## src/rtl/event_counter_regs_pkg.sv

```systemverilog
// Shared constants, register decode and helpers for the multi-channel event counter block.
package event_counter_regs_pkg;

  localparam int unsigned OffVersion   = 0;
  localparam int unsigned OffCtrl      = 1;
  localparam int unsigned OffChEn      = 2;
  localparam int unsigned OffOvfStatus = 3;
  localparam int unsigned OffOvfMask   = 4;
  localparam int unsigned OffCntBase   = 8;

  localparam int unsigned CtrlEnableBit   = 0;
  localparam int unsigned CtrlFreezeBit   = 1;
  localparam int unsigned CtrlClearAllBit = 2;

  localparam logic [15:0] VersionMagic  = 16'h5243;
  localparam logic [7:0]  VersionRev    = 8'h02;
  localparam logic [31:0] UnmappedRdata = 32'hDEAD_BEEF;

  typedef enum logic [2:0] {
    RegVersion,
    RegCtrl,
    RegChEn,
    RegOvfStatus,
    RegOvfMask,
    RegCnt,
    RegNone
  } reg_sel_e;

  function automatic logic [31:0] version_word(logic [31:0] num_ch);
    return {VersionMagic, VersionRev, num_ch[7:0]};
  endfunction

  // off is already relative to the window base; anything past the last counter is unmapped.
  function automatic reg_sel_e decode_offset(logic [31:0] off, logic [31:0] num_ch);
    if (off == OffVersion) return RegVersion;
    if (off == OffCtrl) return RegCtrl;
    if (off == OffChEn) return RegChEn;
    if (off == OffOvfStatus) return RegOvfStatus;
    if (off == OffOvfMask) return RegOvfMask;
    if (off >= OffCntBase && off < OffCntBase + num_ch) return RegCnt;
    return RegNone;
  endfunction

endpackage

```

## src/rtl/event_counter_regs_if.sv

```systemverilog
// Avalon-MM register bus between the system register master and slave blocks.
interface avalon_mm_if #(
  parameter int unsigned ADDR_W = 16,
  parameter int unsigned DATA_W = 32
);

  logic [ADDR_W-1:0] address;
  logic              read;
  logic              write;
  logic [DATA_W-1:0] writedata;
  logic [DATA_W-1:0] readdata;
  logic              readdatavalid;
  logic              waitrequest;

  modport master (
    output address,
    output read,
    output write,
    output writedata,
    input  readdata,
    input  readdatavalid,
    input  waitrequest
  );

  modport slave (
    input  address,
    input  read,
    input  write,
    input  writedata,
    output readdata,
    output readdatavalid,
    output waitrequest
  );

endinterface

```

## src/rtl/event_counter_regs_counter.sv

```systemverilog
// Single event counter with clear, load, clear-on-read and wrap/saturate overflow handling.
module event_counter #(
  parameter int unsigned CNT_W    = 32,
  parameter int unsigned SATURATE = 0
) (
  input  logic             clk,
  input  logic             rst_n,
  input  logic             inc,
  input  logic             clr,
  input  logic             load,
  input  logic [CNT_W-1:0] load_val,
  input  logic             cor,
  output logic [CNT_W-1:0] count,
  output logic             ovf
);

  logic [CNT_W-1:0] count_q, count_d;

  always_comb begin
    count_d = count_q;
    ovf     = 1'b0;
    if (clr) begin
      count_d = '0;
    end else if (load) begin
      count_d = load_val;
    end else if (cor) begin
      // The read returns the old value, so a same-cycle event must survive as a count of 1.
      count_d = inc ? CNT_W'(1) : '0;
    end else if (inc) begin
      if (&count_q) begin
        ovf = 1'b1;
        if (SATURATE == 0) count_d = '0;
      end else begin
        count_d = count_q + CNT_W'(1);
      end
    end
  end

  always_ff @(posedge clk or negedge rst_n) begin
    if (!rst_n) begin
      count_q <= '0;
    end else begin
      count_q <= count_d;
    end
  end

  assign count = count_q;

endmodule

```

## src/rtl/event_counter_regs.sv

```systemverilog
// Multi-channel event counters with enables, freeze snapshot and overflow interrupt on Avalon-MM.
module event_counter_regs
  import event_counter_regs_pkg::*;
#(
  parameter int unsigned ADDR_BASE     = 0,
  parameter int unsigned ADDR_W        = 16,
  parameter int unsigned DATA_W        = 32,
  parameter int unsigned NUM_CH        = 4,
  parameter int unsigned CNT_W         = 32,
  parameter int unsigned SATURATE      = 0,
  parameter int unsigned CLEAR_ON_READ = 0
) (
  input  logic              clk,
  input  logic              rst_n,
  input  logic [NUM_CH-1:0] msg_enter,
  avalon_mm_if.slave        reg_mm,
  output logic              irq
);

  logic [ADDR_W-1:0] off;
  logic [31:0]       off_w;
  logic [31:0]       cnt_idx;
  reg_sel_e          sel;

  logic rd_en, wr_en;
  logic ctrl_wr, chen_wr, ovf_wr, mask_wr;
  logic clear_all, freeze_start;

  logic              enable_q, freeze_q;
  logic [NUM_CH-1:0] ch_en_q;
  logic [NUM_CH-1:0] ovf_status_q, ovf_status_d;
  logic [NUM_CH-1:0] ovf_mask_q;
  logic [NUM_CH-1:0] ovf_set, cnt_hit, inc, load, cor;

  logic [NUM_CH-1:0][CNT_W-1:0] count_all, snap_all;
  logic [CNT_W-1:0]             cnt_rd;

  logic              irq_q, rdv_q;
  logic [DATA_W-1:0] rdata_q, rdata_d;

  assign off     = reg_mm.address - ADDR_W'(ADDR_BASE);
  assign off_w   = 32'(off);
  assign cnt_idx = off_w - OffCntBase;
  assign sel     = decode_offset(off_w, NUM_CH);

  assign rd_en        = reg_mm.read;
  assign wr_en        = reg_mm.write;
  assign ctrl_wr      = wr_en && (sel == RegCtrl);
  assign chen_wr      = wr_en && (sel == RegChEn);
  assign ovf_wr       = wr_en && (sel == RegOvfStatus);
  assign mask_wr      = wr_en && (sel == RegOvfMask);
  assign clear_all    = ctrl_wr && reg_mm.writedata[CtrlClearAllBit];
  assign freeze_start = ctrl_wr && reg_mm.writedata[CtrlFreezeBit] && !freeze_q;

  for (genvar g = 0; g < NUM_CH; g++) begin : g_ch
    logic [CNT_W-1:0] snap_q;

    assign cnt_hit[g] = (sel == RegCnt) && (cnt_idx == 32'(g));
    assign inc[g]     = msg_enter[g] & ch_en_q[g] & enable_q;
    assign load[g]    = wr_en & cnt_hit[g];
    assign cor[g]     = (CLEAR_ON_READ != 0) && rd_en && cnt_hit[g] && !freeze_q;

    event_counter #(
      .CNT_W    (CNT_W),
      .SATURATE (SATURATE)
    ) u_counter (
      .clk      (clk),
      .rst_n    (rst_n),
      .inc      (inc[g]),
      .clr      (clear_all),
      .load     (load[g]),
      .load_val (reg_mm.writedata[CNT_W-1:0]),
      .cor      (cor[g]),
      .count    (count_all[g]),
      .ovf      (ovf_set[g])
    );

    // Snapshot takes the value visible to the CPU in the cycle freeze is written.
    always_ff @(posedge clk or negedge rst_n) begin
      if (!rst_n) begin
        snap_q <= '0;
      end else if (freeze_start) begin
        snap_q <= count_all[g];
      end
    end

    assign snap_all[g] = snap_q;
  end

  always_comb begin
    cnt_rd = '0;
    for (int c = 0; c < NUM_CH; c++) begin
      if (cnt_hit[c]) cnt_rd = freeze_q ? snap_all[c] : count_all[c];
    end
  end

  always_comb begin
    rdata_d = DATA_W'(UnmappedRdata);
    unique case (sel)
      RegVersion:   rdata_d = DATA_W'(version_word(NUM_CH));
      RegCtrl: begin
        rdata_d                = '0;
        rdata_d[CtrlEnableBit] = enable_q;
        rdata_d[CtrlFreezeBit] = freeze_q;
      end
      RegChEn:      rdata_d = DATA_W'(ch_en_q);
      RegOvfStatus: rdata_d = DATA_W'(ovf_status_q);
      RegOvfMask:   rdata_d = DATA_W'(ovf_mask_q);
      RegCnt:       rdata_d = DATA_W'(cnt_rd);
      RegNone:      rdata_d = DATA_W'(UnmappedRdata);
      default:      rdata_d = DATA_W'(UnmappedRdata);
    endcase
  end

  // A fresh overflow wins over a W1C clear landing in the same cycle.
  always_comb begin
    ovf_status_d = ovf_status_q;
    if (ovf_wr) ovf_status_d = ovf_status_d & ~reg_mm.writedata[NUM_CH-1:0];
    ovf_status_d = ovf_status_d | ovf_set;
  end

  always_ff @(posedge clk or negedge rst_n) begin
    if (!rst_n) begin
      enable_q     <= 1'b1;
      freeze_q     <= 1'b0;
      ch_en_q      <= '1;
      ovf_status_q <= '0;
      ovf_mask_q   <= '0;
      irq_q        <= 1'b0;
      rdv_q        <= 1'b0;
      rdata_q      <= '0;
    end else begin
      if (ctrl_wr) begin
        enable_q <= reg_mm.writedata[CtrlEnableBit];
        freeze_q <= reg_mm.writedata[CtrlFreezeBit];
      end
      if (chen_wr) ch_en_q <= reg_mm.writedata[NUM_CH-1:0];
      if (mask_wr) ovf_mask_q <= reg_mm.writedata[NUM_CH-1:0];
      ovf_status_q <= ovf_status_d;
      irq_q        <= |(ovf_status_q & ovf_mask_q);
      rdv_q        <= rd_en;
      if (rd_en) rdata_q <= rdata_d;
    end
  end

  assign reg_mm.readdata      = rdata_q;
  assign reg_mm.readdatavalid = rdv_q;
  assign reg_mm.waitrequest   = 1'b0;
  assign irq                  = irq_q;

endmodule

```

## src/flat_wrapper.sv

```systemverilog
// flat-port wrapper written by rule: the top's interface ports become plain ports
module event_counter_regs_flat import event_counter_regs_pkg::*;
#(
  parameter int unsigned ADDR_BASE     = 0,
  parameter int unsigned ADDR_W        = 16,
  parameter int unsigned DATA_W        = 32,
  parameter int unsigned NUM_CH        = 4,
  parameter int unsigned CNT_W         = 32,
  parameter int unsigned SATURATE      = 0,
  parameter int unsigned CLEAR_ON_READ = 0
)
  (clk, rst_n, msg_enter, irq, reg_mm_address, reg_mm_read, reg_mm_write, reg_mm_writedata, reg_mm_readdata, reg_mm_readdatavalid, reg_mm_waitrequest);
  avalon_mm_if #(.ADDR_W(ADDR_W), .DATA_W(DATA_W)) reg_mm_i ();
  input  logic clk;
  input  logic rst_n;
  input  logic [NUM_CH-1:0] msg_enter;
  output logic irq;
  input wire logic [$bits(reg_mm_i.address)-1:0] reg_mm_address;
  input wire logic [$bits(reg_mm_i.read)-1:0] reg_mm_read;
  input wire logic [$bits(reg_mm_i.write)-1:0] reg_mm_write;
  input wire logic [$bits(reg_mm_i.writedata)-1:0] reg_mm_writedata;
  output wire logic [$bits(reg_mm_i.readdata)-1:0] reg_mm_readdata;
  output wire logic [$bits(reg_mm_i.readdatavalid)-1:0] reg_mm_readdatavalid;
  output wire logic [$bits(reg_mm_i.waitrequest)-1:0] reg_mm_waitrequest;
  assign reg_mm_i.address = reg_mm_address;
  assign reg_mm_i.read = reg_mm_read;
  assign reg_mm_i.write = reg_mm_write;
  assign reg_mm_i.writedata = reg_mm_writedata;
  assign reg_mm_readdata = reg_mm_i.readdata;
  assign reg_mm_readdatavalid = reg_mm_i.readdatavalid;
  assign reg_mm_waitrequest = reg_mm_i.waitrequest;
  event_counter_regs #(.ADDR_BASE(ADDR_BASE), .ADDR_W(ADDR_W), .DATA_W(DATA_W), .NUM_CH(NUM_CH), .CNT_W(CNT_W), .SATURATE(SATURATE), .CLEAR_ON_READ(CLEAR_ON_READ)) u_core (.clk(clk), .rst_n(rst_n), .msg_enter(msg_enter), .reg_mm(reg_mm_i), .irq(irq));
endmodule
```

## config.mk

```make
export PLATFORM = ihp-sg13g2
export DESIGN_NAME = event_counter_regs_flat
export DESIGN_NICKNAME = d
export VERILOG_FILES = /design/src/rtl/event_counter_regs_pkg.sv /design/src/rtl/event_counter_regs_if.sv /design/src/rtl/event_counter_regs_counter.sv /design/src/rtl/event_counter_regs.sv /design/src/flat_wrapper.sv
export SDC_FILE = /design/constraint.sdc
export NUM_CORES = 1
export LEC_CHECK = 0
export BUFFER_PORTS_ARGS = -buffer_cell sg13g2_buf_4
export CAP_MARGIN = 20
export CORE_MARGIN = 20
export CORE_UTILIZATION = 50
export CTS_CLUSTER_DIAMETER = 120
export DETAILED_ROUTE_END_ITERATION = 16
export PLACE_DENSITY_LB_ADDON = 0.12
export SYNTH_ARGS = -nofsm -noshare
export SYNTH_HDL_FRONTEND = slang
export SYNTH_HIERARCHICAL = 1
export SYNTH_SLANG_ARGS = --single-unit
```

## constraint.sdc

```tcl
create_clock -name clk -period 2.5 [get_ports clk]
set_input_delay 0.25 -clock clk [delete_from_list [all_inputs] [get_ports clk]]
set_output_delay 0.25 -clock clk [all_outputs]
set_load 0.05 [all_outputs]
```

After elaboration in Yosys (flattened, before gate mapping)
Cells that the tools add are included.

Word-level logic and storage cells: 152. Output and inout port bits: 35. Register bits: 304. Input port bits: 56.

Add/subtract/negate cells: 5. Bitwise operators: 16. Reductions and logical operators: 25. Eq/ne operators: 12. Mux-type cells: 76. $lt $le $gt $ge: 2.

Operator list (count): 32-bit two-way mux (24); 32-bit case mux with 6 select lines (1); 32-bit by 1-bit adder with 32-bit output, second input constant (4); 32-bit AND reduction (4); 32-bit by 2-bit equality test with 1-bit output, second input constant (2); 32-bit zero test (2); 3-bit two-way mux (13); 1-bit two-way mux (37); 16-bit by 2-bit equality test with 1-bit output, second input constant (2); 32-bit by 1-bit equality test with 1-bit output, second input constant (1); 16-bit by 4-bit subtractor with 17-bit output, second input constant (1); 16-bit by 1-bit equality test with 1-bit output, second input constant (1); 16-bit by 3-bit equality test with 1-bit output, second input constant (1); 16-bit by 4-bit greater-or-equal comparator with 1-bit output, second input constant (1); 16-bit by 4-bit < comparator with 1-bit output, second input constant (1); 1-bit bitwise AND (12); 1-bit logical AND (12); 3-bit nonzero test (4); 4-bit bitwise AND (2); 3-bit by 2-bit equality test with 1-bit output, second input constant (2); 3-bit equality test, second input constant (2); 4-bit two-way mux (1); 4-bit NOT (1); 4-bit OR (1); other kinds (4) (4).

Longest topological paths before layout
Gate-level depths: netlist (run 1).

Depth after elaboration: 30. Gate-level depth with buffers: 13. Depth with buffers taken out: 10.

Cells and area by module
Netlist (run 1), hierarchy kept.

By module, submodules not included: event_counter_regs (cells an instance 693, area an instance 16481.7 µm², instances 1, sequential area each 8622.0 µm²); event_counter (cells an instance 230, area an instance 3552.2 µm², instances 4, sequential area each 1567.6 µm²).

Least setup slack after synthesis (run 1)
OpenSTA, ideal clock, no wires.

Path kind: input port to flip-flop. From: input reg_mm_address[5]. To: register u_core.g_ch[2].u_counter.count_q[25]. Cell stages on the path: 11. Required time: 2.362 ns. Data arrival time: 1.734 ns. Slack: 0.628 ns. Buffers on the path: 4. Setup time: 0.138 ns. Path through: nor4_2 > nand2_1 > nor2_1 > buf_2 > nand2_1 > nor2_1 > buf_1 > buf_1 > buf_1 > nand2_1 > a221oi_1.

Longest elaborated chain between the ends: 19. Elaborated cells on any way between the ends: 52. Those cells by class: add/sub (1); order compare (2); eq/ne (7); mux (35); bitwise (1); reduce/logical (6).

RTL lines: from (decl) (line flat_wrapper.sv:18) `input wire logic [$bits(reg_mm_i.address)-1:0] reg_mm_address;`; 16-bit by 4-bit greater-or-equal comparator with 1-bit output or 16-bit by 4-bit < comparator with 1-bit output (tied branches) (line event_counter_regs_pkg.sv:40) `if (off >= OffCntBase && off < OffCntBase + num_ch) return RegCnt;`; 1-bit logical AND (line event_counter_regs_pkg.sv:40); 1-bit two-way mux (2 in a row) (line event_counter_regs_pkg.sv:40); 1-bit two-way mux (line event_counter_regs_pkg.sv:39) `if (off == OffOvfMask) return RegOvfMask;`; 1-bit two-way mux (line event_counter_regs_pkg.sv:38) `if (off == OffOvfStatus) return RegOvfStatus;`; 1-bit two-way mux (line event_counter_regs_pkg.sv:37) `if (off == OffChEn) return RegChEn;`; 1-bit two-way mux (line event_counter_regs_pkg.sv:36) `if (off == OffCtrl) return RegCtrl;`; 3-bit two-way mux (line event_counter_regs_pkg.sv:41) `return RegNone;`; [... 3 more ...]; 3-bit two-way mux (line event_counter_regs_pkg.sv:37); 3-bit two-way mux (line event_counter_regs_pkg.sv:36); 3-bit equality test (line event_counter_regs.sv:58) `assign cnt_hit[g] = (sel == RegCnt) && (cnt_idx == 32'(g));`; 1-bit logical AND (*) (line event_counter_regs.sv:58); 1-bit bitwise AND (*) (line event_counter_regs.sv:60) `assign load[g] = wr_en & cnt_hit[g];`; via u_core.load[2] (line event_counter_regs.sv:33) `logic [NUM_CH-1:0] ovf_set, cnt_hit, inc, load, cor;`; 32-bit two-way mux (line event_counter_regs_counter.sv:24) `end else if (load) begin`; 32-bit two-way mux (line event_counter_regs_counter.sv:22) `if (clr) begin`; to (signal assigned) (line event_counter_regs_counter.sv:43) `count_q <= count_d;`; to (decl) (line event_counter_regs_counter.sv:17) `logic [CNT_W-1:0] count_q, count_d;`.

The timed path passes the listed nets; every way through them passes the cells marked *. The select of a mux whose other input is x is not followed. A chain may end at the register's enable or synchronous reset.

Worst setup path after layout (run 1)
From: input reg_mm_address[13]. To: register u_core.g_ch[3].u_counter.count_q[25].

Longest elaborated chain between the ends: 19. Elaborated cells on any way between the ends: 52. Those cells by class: add/sub (1); order compare (2); eq/ne (7); mux (35); bitwise (1); reduce/logical (6).

RTL lines (line): 16-bit by 4-bit greater-or-equal comparator with 1-bit output or 16-bit by 4-bit < comparator with 1-bit output (tied branches) (event_counter_regs_pkg.sv:40); 1-bit logical AND (event_counter_regs_pkg.sv:40); 1-bit two-way mux (2 in a row) (event_counter_regs_pkg.sv:40); 1-bit two-way mux (event_counter_regs_pkg.sv:39); 1-bit two-way mux (event_counter_regs_pkg.sv:38); 1-bit two-way mux (event_counter_regs_pkg.sv:37); 1-bit two-way mux (event_counter_regs_pkg.sv:36); 3-bit two-way mux (event_counter_regs_pkg.sv:41); [... 3 more ...]; 3-bit two-way mux (event_counter_regs_pkg.sv:37); 3-bit two-way mux (event_counter_regs_pkg.sv:36); 3-bit equality test (event_counter_regs.sv:58); 1-bit logical AND (*) (event_counter_regs.sv:58); 1-bit bitwise AND (*) (event_counter_regs.sv:60); via u_core.load[3] (event_counter_regs.sv:33); 32-bit two-way mux (event_counter_regs_counter.sv:24); 32-bit two-way mux (event_counter_regs_counter.sv:22); to (signal assigned) (event_counter_regs_counter.sv:43); to (decl) (event_counter_regs_counter.sv:17).

Marks and branches as above.

==> impl_metrics.json, run 1 <==
{
  "cp-start-kind": "input port",
  "final_common_cell": "dfrbpq_1",
  "p_leak_nw": 1791,
  "cts_buffer_depth": 3,
  "vias": 13470,
  "outcome": "finished clean",
  "seqPwrFrac_pct": 60.0,
  "die_x_um": 287.8,
  "cap_violations": 0,
  "path_max_fanout": 6,
  "ctsHtreeMaxLevel": 3,
  "cts_tree": "done",
  "io_buffers": 89,
  "ant_nets": 0,
  "worst_slew_pin_slew_ns": 0.4184,
  "max_freq_mhz": 521.5,
  "drc": 0,
  "slew_headroom_pct": 83.31,
  "worst_clock_skew_ns": 0.01105,
  "crit_required_ns": 2.66,
  "clockRootBuffer": "buf_8",
  "cts.sinks": 304,
  "core_area_um2": 59800,
  "endpoint_kind": "register",
  "grt_overflow_total": 0,
  "rsz0062_at_grt": "false",
  "drv_slew": 0,
  "yosys_register_bits": 304,
  "worstSetupPathType": "in2reg",
  "hp-class": "in2reg",
  "drive_gt1_share_pct": 9.947,
  "ys_warn_count": 8,
  "setup_viol": 0,
  "dr.pass1.iters": 5,
  "cts_resized": 0,
  "grt_max_degree": 9,
  "seq_area_frac_synth_pct": 48.52,
  "chipHeight_um": 287.8,
  "hold_violations": 0,
  "critPathArrivalTime_ns": 2.08,
  "fin_crit_ns": 1.917,
  "dieArea_um2": 82810,
  "avgSynthCellArea_um2": 19.03,
  "initial_core_util_pct": 51.33,
  "numCtsBuffers": 47,
  "drt_iter0_markers": 986,
  "area_delta_synth_final_pct": 11.79,
  "pwr-share-comb_pct": 3.4,
  "finish.utilization_pct": 57.38,
  "finalCritPeriodShare_pct": 76.70,
  "power.density_nw_per_um2": 320.0,
  "wl_per_cell_um": 36.94,
  "p_sw_mw": 1.712,
  "row_count": 64,
  "drv_fanout": 0,
  "cellInternalPower_mw": 9.268,
  "grt_usage_pct": 10.97,
  "pwr-share-clk_pct": 36.6,
  "tap_cells": 0,
  "diodes": 0,
  "ir_worst_vdd_mv": 8.770,
  "pin_count": 91,
  "layout.nets": 1926,
  "layout_common_cells": "304 x dfrbpq_1, 193 x buf_1, 186 x mux2_1",
  "vias_per_cell": 7.201,
  "p_sw_share_pct": 15.59,
  "first_global_vias": 13890,
  "fin_tns_setup_ns": 0,
  "clk_pin_slew_worst_paths_ns": 0.03,
  "place.gp.congestion": 0.4869,
  "ys_types": 36,
  "syn_inst": 1613,
  "drt-total-wl_mm": 69.07,
  "hpwlAfterDp_mm": 54.78,
  "clkLatencyLatePin_ns": 0.32,
  "antenna_found_initial": 0,
  "synth_area_um2": 30690,
  "n_fill_cell": 3113,
  "grt_pass1_wl_mm": 103.9,
  "synth_ff_type": "dfrbpq_1"
}
==> final timing paths <==
kind,start,endpoint,slack [ns],cells past startpoint
min reg2reg,u_core/reg_mm.readdata[4]$_DFFE_PN0P_,u_core/reg_mm.readdata[4]$_DFFE_PN0P_,0.29,2
min in group asynchronous,rst_n,u_core/g_ch[0].u_counter/count[21]$_DFFE_PN0P_,0.31,2
max,reg_mm_address[13],u_core/g_ch[3].u_counter/count[25]$_DFFE_PN0P_,0.58,11
max reg2reg,u_core/enable_q$_DFFE_PN1P_,u_core/g_ch[1].u_counter/count[18]$_DFFE_PN0P_,0.73,7
min,reg_mm_writedata[26],u_core/g_ch[0].u_counter/count[26]$_DFFE_PN0P_,0.12,3
max in group asynchronous,rst_n,u_core/g_ch[1].u_counter/count[1]$_DFFE_PN0P_,1.53,4
==> layer usage <==
layer / share of wire, % / wire [um] / vias to the layer above / GRT usage (%)
Metal5: 0.017 / 12 / - / 0
Metal2: 48 / 32890 / 6430 / 24.91
Metal3: 49 / 33750 / 359 / 19.18
Metal4: 3.5 / 2420 / 4 / 0.3132
Metal1: - / - / 6672 / -
==> metrics by stage <==
step           hold WS (ns)  instance area, um^2  power (mW)  setup slack [ns]  instances
4_1_cts              0.1036                34310       10.98            0.6527       1870
6_report             0.1238                34310       10.98            0.5825       1870
3_3_place_gp         0.2826                32270       7.007            0.3320       1820
5_1_grt             0.09607                34310       11.19            0.4504       1870
2_1_floorplan        0.2740                30780       6.771            0.6280       1625
3_5_place_dp         0.2871                32270       7.011            0.2946       1820
==> flip-flops by register name (all words and copies together) (netlist names) <==
| name | cells |
|---|---|
| u_core/g_ch.snap_q | 128 |
| u_core/g_ch.u_counter/count | 128 |
| u_core/reg_mm.readdata | 32 |
| u_core/ch_en_q | 4 |
| u_core/ovf_mask_q | 4 |
| u_core/ovf_status_q | 4 |
| u_core/enable_q | 1 |
| u_core/freeze_q | 1 |
| u_core/irq | 1 |
| u_core/reg_mm.readdatavalid | 1 |
==> power groups by stage <==
stage	clock [mW]	combinational, mW	sequential [mW]
after floorplan	0	0.133	6.64
after global placement	0	0.369	6.64
after detailed placement	0	0.372	6.64
after CTS	4.02	0.374	6.58
after global routing	4.20	0.407	6.59
final	4.02	0.375	6.59
==> cell type report <==
type | count | area (um^2) | area share, %
multi-input combinational | 1136 | 14010 | 40.84
timing repair buffer | 301 | 2921 | 8.513
inverter | 67 | 364.7 | 1.063
sequential | 304 | 14890 | 43.40
clock buffer | 49 | 2027 | 5.906
tie | 13 | 94.35 | 0.2750
==> synthesized netlist by cell type, drive strengths merged (18+ instances only) <==
| library cell | number | area share [%] |
|---|---|---|
| o21ai | 121 | 3.6 |
| nor4 | 35 | 1.8 |
| nor2 | 34 | 0.85 |
| buf | 105 | 4.6 |
| xnor2 | 65 | 3.1 |
| nand4 | 33 | 1.2 |
| and2 | 18 | 0.53 |
| a21oi | 58 | 1.7 |
| nand2 | 182 | 4.3 |
| mux4 | 37 | 4.6 |
| mux2 | 186 | 11 |
| inv | 67 | 1.2 |
| and4 | 20 | 0.97 |
| nor2b | 20 | 0.59 |
| a221oi | 24 | 1.1 |
| dfrbpq | 304 | 49 |
| a22oi | 96 | 3.4 |
| nor3 | 85 | 2.6 |
| nand3 | 47 | 1.4 |
==> worst max-delay path, cell delays in order <==
cell	delay (ns)
buf_4	0.06
nor4_2	0.23
nand3_1	0.22
nor2_1	0.12
nand2_1	0.15
nor2_1	0.29
buf_1	0.20
buf_1	0.17
and2_1	0.12
o21ai_1	0.07
a221oi_1	0.19
==> repair_timing <==
| item | CTS | global route |
|---|---|---|
| endpoints found under the hold margin | 1 | 0 |
| setup buffers | 0 | 0 |
| hold buffers | 1 | 0 |
==> kinds of logic (layout without fill, tap and decap cells) <==
kind of cell | after synthesis | after routing | share of synthesized area, %
other cells | 1 | 13 | 0.02365
mux | 223 | 223 | 15.59
buf+inv | 172 | 417 | 5.800
flops | 304 | 304 | 48.52
compound gates | 315 | 315 | 10.48
xor+xnor | 81 | 81 | 3.831
simple gates | 517 | 517 | 15.75
(Power assumes the default switching activity.)
==> inputs of run 2 (changes only) <==
- clock period: 2.5 -> 1.9 ns (I/O delays scaled with it)
==> impl_metrics.json, run 2 (same netlist as run 1, synthesis figures left out) <==
{
  "final_cells": 1915,
  "critPathSlowestCell": "buf_1",
  "metal2_length_mm": 32.78,
  "ctsHtreeMaxLevel": 3,
  "diodes": 0,
  "hold_violations": 0,
  "drt_iter0_markers": 823,
  "worst-r2r-cell-count": 7,
  "cts.sinks": 304,
  "outcome": "finished clean",
  "tap_cells": 0,
  "pin_count": 91,
  "drt-total-wl_mm": 68.99,
  "final_common_cell": "dfrbpq_1",
  "critPathArrivalTime_ns": 1.89,
  "cap_violations": 0,
  "setup_viol": 0,
  "worst_slew_pin_slew_ns": 0.3935,
  "p_sw_share_pct": 15.45,
  "path_cells": "buf_4 -> nor4_2 -> buf_1 -> nand4_1 -> nor2_1 -> and2_1 -> buf_8 -> buf_4 -> inv_1 -> nand2_1 -> buf_2 -> buf_1 -> o21ai_1",
  "grt_overflow_total": 0,
  "dr.pass1.iters": 5,
  "ant_nets": 0,
  "dp_cells": 1865,
  "clkLatencyLatePin_ns": 0.31,
  "seqPwrFrac_pct": 60.0,
  "cts_tree": "done",
  "cts_resized": 0,
  "die_x_um": 287.8,
  "ir_worst_vdd_mv": 15.74,
  "antenna_found_initial": 0,
  "first_global_vias": 13600,
  "grt_pass1_wl_mm": 103.2,
  "grt_usage_pct": 10.92,
  "drc": 0,
  "worstSetupPathType": "in2reg",
  "drive_gt1_share_pct": 12.43,
  "postCtsSetupBuffers": 0,
  "dr_wl_metal4_mm": 2.690,
  "layout_common_cells": "304 x dfrbpq_1, 186 x mux2_1, 186 x buf_1",
  "io_buffers": 89,
  "finish.utilization_pct": 58.64,
  "grt_max_degree": 9,
  "max_freq_mhz": 583.8,
  "clk_pin_slew_worst_paths_ns": 0.03,
  "fin_crit_ns": 1.713,
  "dieArea_um2": 82810,
  "area_delta_synth_final_pct": 14.25,
  "power.density_nw_per_um2": 411.9,
  "whs_ns": 0.07264,
  "layout.nets": 1971,
  "crit_required_ns": 2.08,
  "vias": 13600,
  "hold_buffers": 1,
  "setup_ws_ns": 0.1872,
  "cellInternalPower_mw": 12.21,
  "numCtsBuffers": 47,
  "slew_headroom_pct": 84.31,
  "min_path_cells": 3,
  "initial_core_util_pct": 51.33,
  "p_sw_mw": 2.231,
  "vias_per_cell": 7.100,
  "pwr-share-clk_pct": 36.5,
  "hp-class": "in2reg",
  "place_ws_ns": -0.06323,
  "drv_slew": 0,
  "n_fill_cell": 3010,
  "p_leak_nw": 1775,
  "core_area_um2": 59800,
  "rsz0062_at_grt": "false",
  "endpoint_kind": "register",
  "cts_buffer_depth": 3,
  "hpwlAfterDp_mm": 55.18,
  "seqCellArea_um2": 14890,
  "cp-start-kind": "input port",
  "drv_fanout": 0,
  "wl_per_cell_um": 36.02,
  "wl_metal3_mm": 33.51,
  "pwr-share-comb_pct": 3.6,
  "path_max_fanout": 8,
  "row_count": 64,
  "finalCritPeriodShare_pct": 90.15,
  "final_area_um2": 35070,
  "multiInputGateArea_um2": 14010,
  "slowest_delay_ns": 0.20,
  "place.gp.congestion": 0.5291,
  "place_area_um2": 33030,
  "worst_clock_skew_ns": 0.01226,
  "clockRootBuffer": "buf_8",
  "chipHeight_um": 287.8
}
run 2: worst paths after layout:
check	from	to	slack, ns
hold / removal	reg_mm_writedata[30]	u_core/g_ch[1].u_counter/count[30]$_DFFE_PN0P_	0.07
hold reg to reg	u_core/reg_mm.readdata[4]$_DFFE_PN0P_	u_core/reg_mm.readdata[4]$_DFFE_PN0P_	0.29
setup / recovery	reg_mm_address[5]	u_core/g_ch[2].u_counter/count[29]$_DFFE_PN0P_	0.19
min in group asynchronous	rst_n	u_core/g_ch[2].u_counter/count[14]$_DFFE_PN0P_	0.22
setup reg to reg	u_core/enable_q$_DFFE_PN1P_	u_core/g_ch[1].u_counter/count[21]$_DFFE_PN0P_	0.27
max in group asynchronous	rst_n	u_core/g_ch[1].snap_q[7]$_DFFE_PN0P_	1.09
run 2: metal layers:
layer   share of wire (%)  vias up  global-route usage [%]
Metal5             0.0087        -                       0
Metal4                3.9        2                  0.3654
Metal3                 49      419                   18.95
Metal2                 48     6395                   24.93
Metal1                  -     6780                       -
run 2: critical path, delay by kind of cell:
family                 cells  cell delay [ns]
buffers and inverters      7             0.82
and+or+nand+nor            5             0.78
AOI/OAI and AO/OA          1             0.11
run 2: stage by stage:
stage | total power, mW | TNS (ns)
after global routing | 14.74 | 0
after global placement | 9.237 | 0
after floorplan | 8.910 | 0
after detailed placement | 9.244 | -0.4493
after CTS | 14.46 | 0
final | 14.44 | 0
run 2: layout make-up:
type	instances	share of cell area (%)
clock buffer	49	5.779
inverter	67	1.040
multi-input combinational	1136	39.96
sequential	304	42.47
tie	13	0.2690
timing repair buffer	346	10.48
run 2: power groups by stage:
stage          logic (mW)  registers [mW]  clock network, mW
4_1_cts             0.516            8.66               5.29
3_3_place_gp        0.507            8.73                  0
5_1_grt             0.562            8.66               5.52
6_report            0.514            8.66               5.27
3_5_place_dp        0.513            8.73                  0
2_1_floorplan       0.175            8.73                  0
==> inputs of run 3 (changes only) <==
- CORE_MARGIN: 20 -> unset
- CORE_UTILIZATION: 50 -> 35
==> impl_metrics.json, run 3 (same netlist as run 1, synthesis figures left out) <==
{
  "pin_count": 91,
  "dieArea_um2": 109700,
  "worstSetupPathType": "reg2reg",
  "cts.sinks": 304,
  "crit_required_ns": 2.06,
  "fin_crit_ns": 1.663,
  "diodes": 0,
  "row_count": 77,
  "ctsHtreeMaxLevel": 3,
  "ir_worst_vdd_mv": 12.23,
  "drt-total-wl_mm": 77.68,
  "io_buffers": 89,
  "cts_resized": 0,
  "power.density_nw_per_um2": 423.4,
  "chipHeight_um": 331.1,
  "endpoint_kind": "register",
  "drv_slew": 0,
  "place.gp.congestion": 0.4736,
  "hold_violations": 0,
  "grt_pass1_wl_mm": 113.6,
  "initial_core_util_pct": 35.67,
  "drv_fanout": 0,
  "grt_usage_pct": 9.235,
  "first_global_vias": 14340,
  "grt_max_degree": 9,
  "hp-class": "in2reg",
  "cts_tree": "done",
  "cp-start-kind": "register",
  "layout_common_cells": "304 x dfrbpq_1, 199 x buf_1, 186 x mux2_1",
  "ff2ff_setup_slack_ns": 0.24,
  "multiInputGateArea_um2": 14010,
  "use_metal4_pct": 0.2864,
  "drt_iter0_markers": 810,
  "seqCellArea_um2": 14890,
  "final_common_cell": "dfrbpq_1",
  "antenna_found_initial": 0,
  "vias": 13630,
  "dr.pass1.iters": 6,
  "tap_cells": 0,
  "clockRootBuffer": "buf_16",
  "p_leak_nw": 3373,
  "outcome": "finished clean",
  "numCtsBuffers": 47,
  "layout.nets": 1984,
  "clkLatencyLatePin_ns": 0.28,
  "fin_tns_setup_ns": 0,
  "n_fill_cell": 5172,
  "cap_violations": 0,
  "use_metal3_pct": 16.28,
  "finalCritPeriodShare_pct": 87.51,
  "critPathArrivalTime_ns": 1.82,
  "top_usage_layer": "Metal2",
  "core_area_um2": 86060,
  "drc": 0,
  "area_delta_synth_final_pct": 15.23,
  "total_power_mw": 14.97,
  "slew_headroom_pct": 79.49,
  "setup_viol": 0,
  "wl_per_cell_um": 40.29,
  "worst_clock_skew_ns": 0.006960,
  "worst_slew_pin_slew_ns": 0.5143,
  "max_freq_mhz": 601.5,
  "grt_overflow_total": 0,
  "whs_ns": 0.1025,
  "cts_buffer_depth": 3,
  "ant_nets": 0,
  "drive_gt1_share_pct": 12.34,
  "rsz0062_at_grt": "false",
  "clk_pin_slew_worst_paths_ns": 0.03,
  "grt_use_metal2_pct": 20.72,
  "die_x_um": 331.1,
  "hpwlAfterDp_mm": 61.44,
  "vias_per_cell": 7.070,
  "path_max_fanout": 6
}
run 3: final cells by class:
type,count,share of cell area [%]
repair buffers,359,10.69
inverters,67,1.031
flip-flops and latches,304,42.11
multi-input cells,1136,39.62
clock buffers,49,6.284
tie cells,13,0.2668
run 3: path summary, 6_finish.rpt:
| path | from | endpoint | depth (start not counted) |
|---|---|---|---|
| min | reg_mm_writedata[3] | u_core/ch_en_q[3]$_DFFE_PN1P_ | 2 |
| max | u_core/enable_q$_DFFE_PN1P_ | u_core/ovf_status_q[1]$_DFF_PN0_ | 6 |
| min in group asynchronous | rst_n | u_core/g_ch[3].snap_q[22]$_DFFE_PN0P_ | 2 |
| max in group asynchronous | rst_n | u_core/g_ch[1].snap_q[5]$_DFFE_PN0P_ | 5 |
| min reg2reg | u_core/reg_mm.readdata[8]$_DFFE_PN0P_ | u_core/reg_mm.readdata[8]$_DFFE_PN0P_ | 2 |
| max reg2reg | u_core/enable_q$_DFFE_PN1P_ | u_core/ovf_status_q[1]$_DFF_PN0_ | 6 |
run 3: report_power, final:
group | switching (mW) | total [mW] | internal (mW)
Sequential | 0.0383 | 8.67 | 8.63
Combinational | 0.339 | 0.532 | 0.193
Clock | 2.02 | 5.77 | 3.75
Total | 2.39 | 15.0 | 12.6
run 3: through the flow:
stage	instances	area [um^2]	utilization, %	worst slack, ns
3_5_place_dp	1878	33130	38.50	0.07742
3_3_place_gp	1878	33130	38.50	0.06977
2_1_floorplan	1625	30780	-	0.08801
5_1_grt	1928	35370	41.10	0.1188
6_report	1928	35370	41.10	0.2374
4_1_cts	1928	35370	41.10	0.2342
run 3: repair_timing:
| item | in CTS | in global routing |
|---|---|---|
| hold buffers | 1 | 0 |
| setup buffers | 0 | 0 |
| endpoints found under the hold margin | 1 | 0 |
run 3: worst max-delay path, stage by stage, from the launching register on:
cell,delay (ns)
dfrbpq_1,0.23
nor3_1,0.24
nand2_1,0.13
or3_1,0.27
nor4_2,0.30
and4_1,0.29
a21o_1,0.09
run 3: metal layers:
metal,part of all wire (%),routed length (um)
Metal5,0.018,14
Metal4,2.9,2286
Metal2,48,37430
Metal3,49,37950
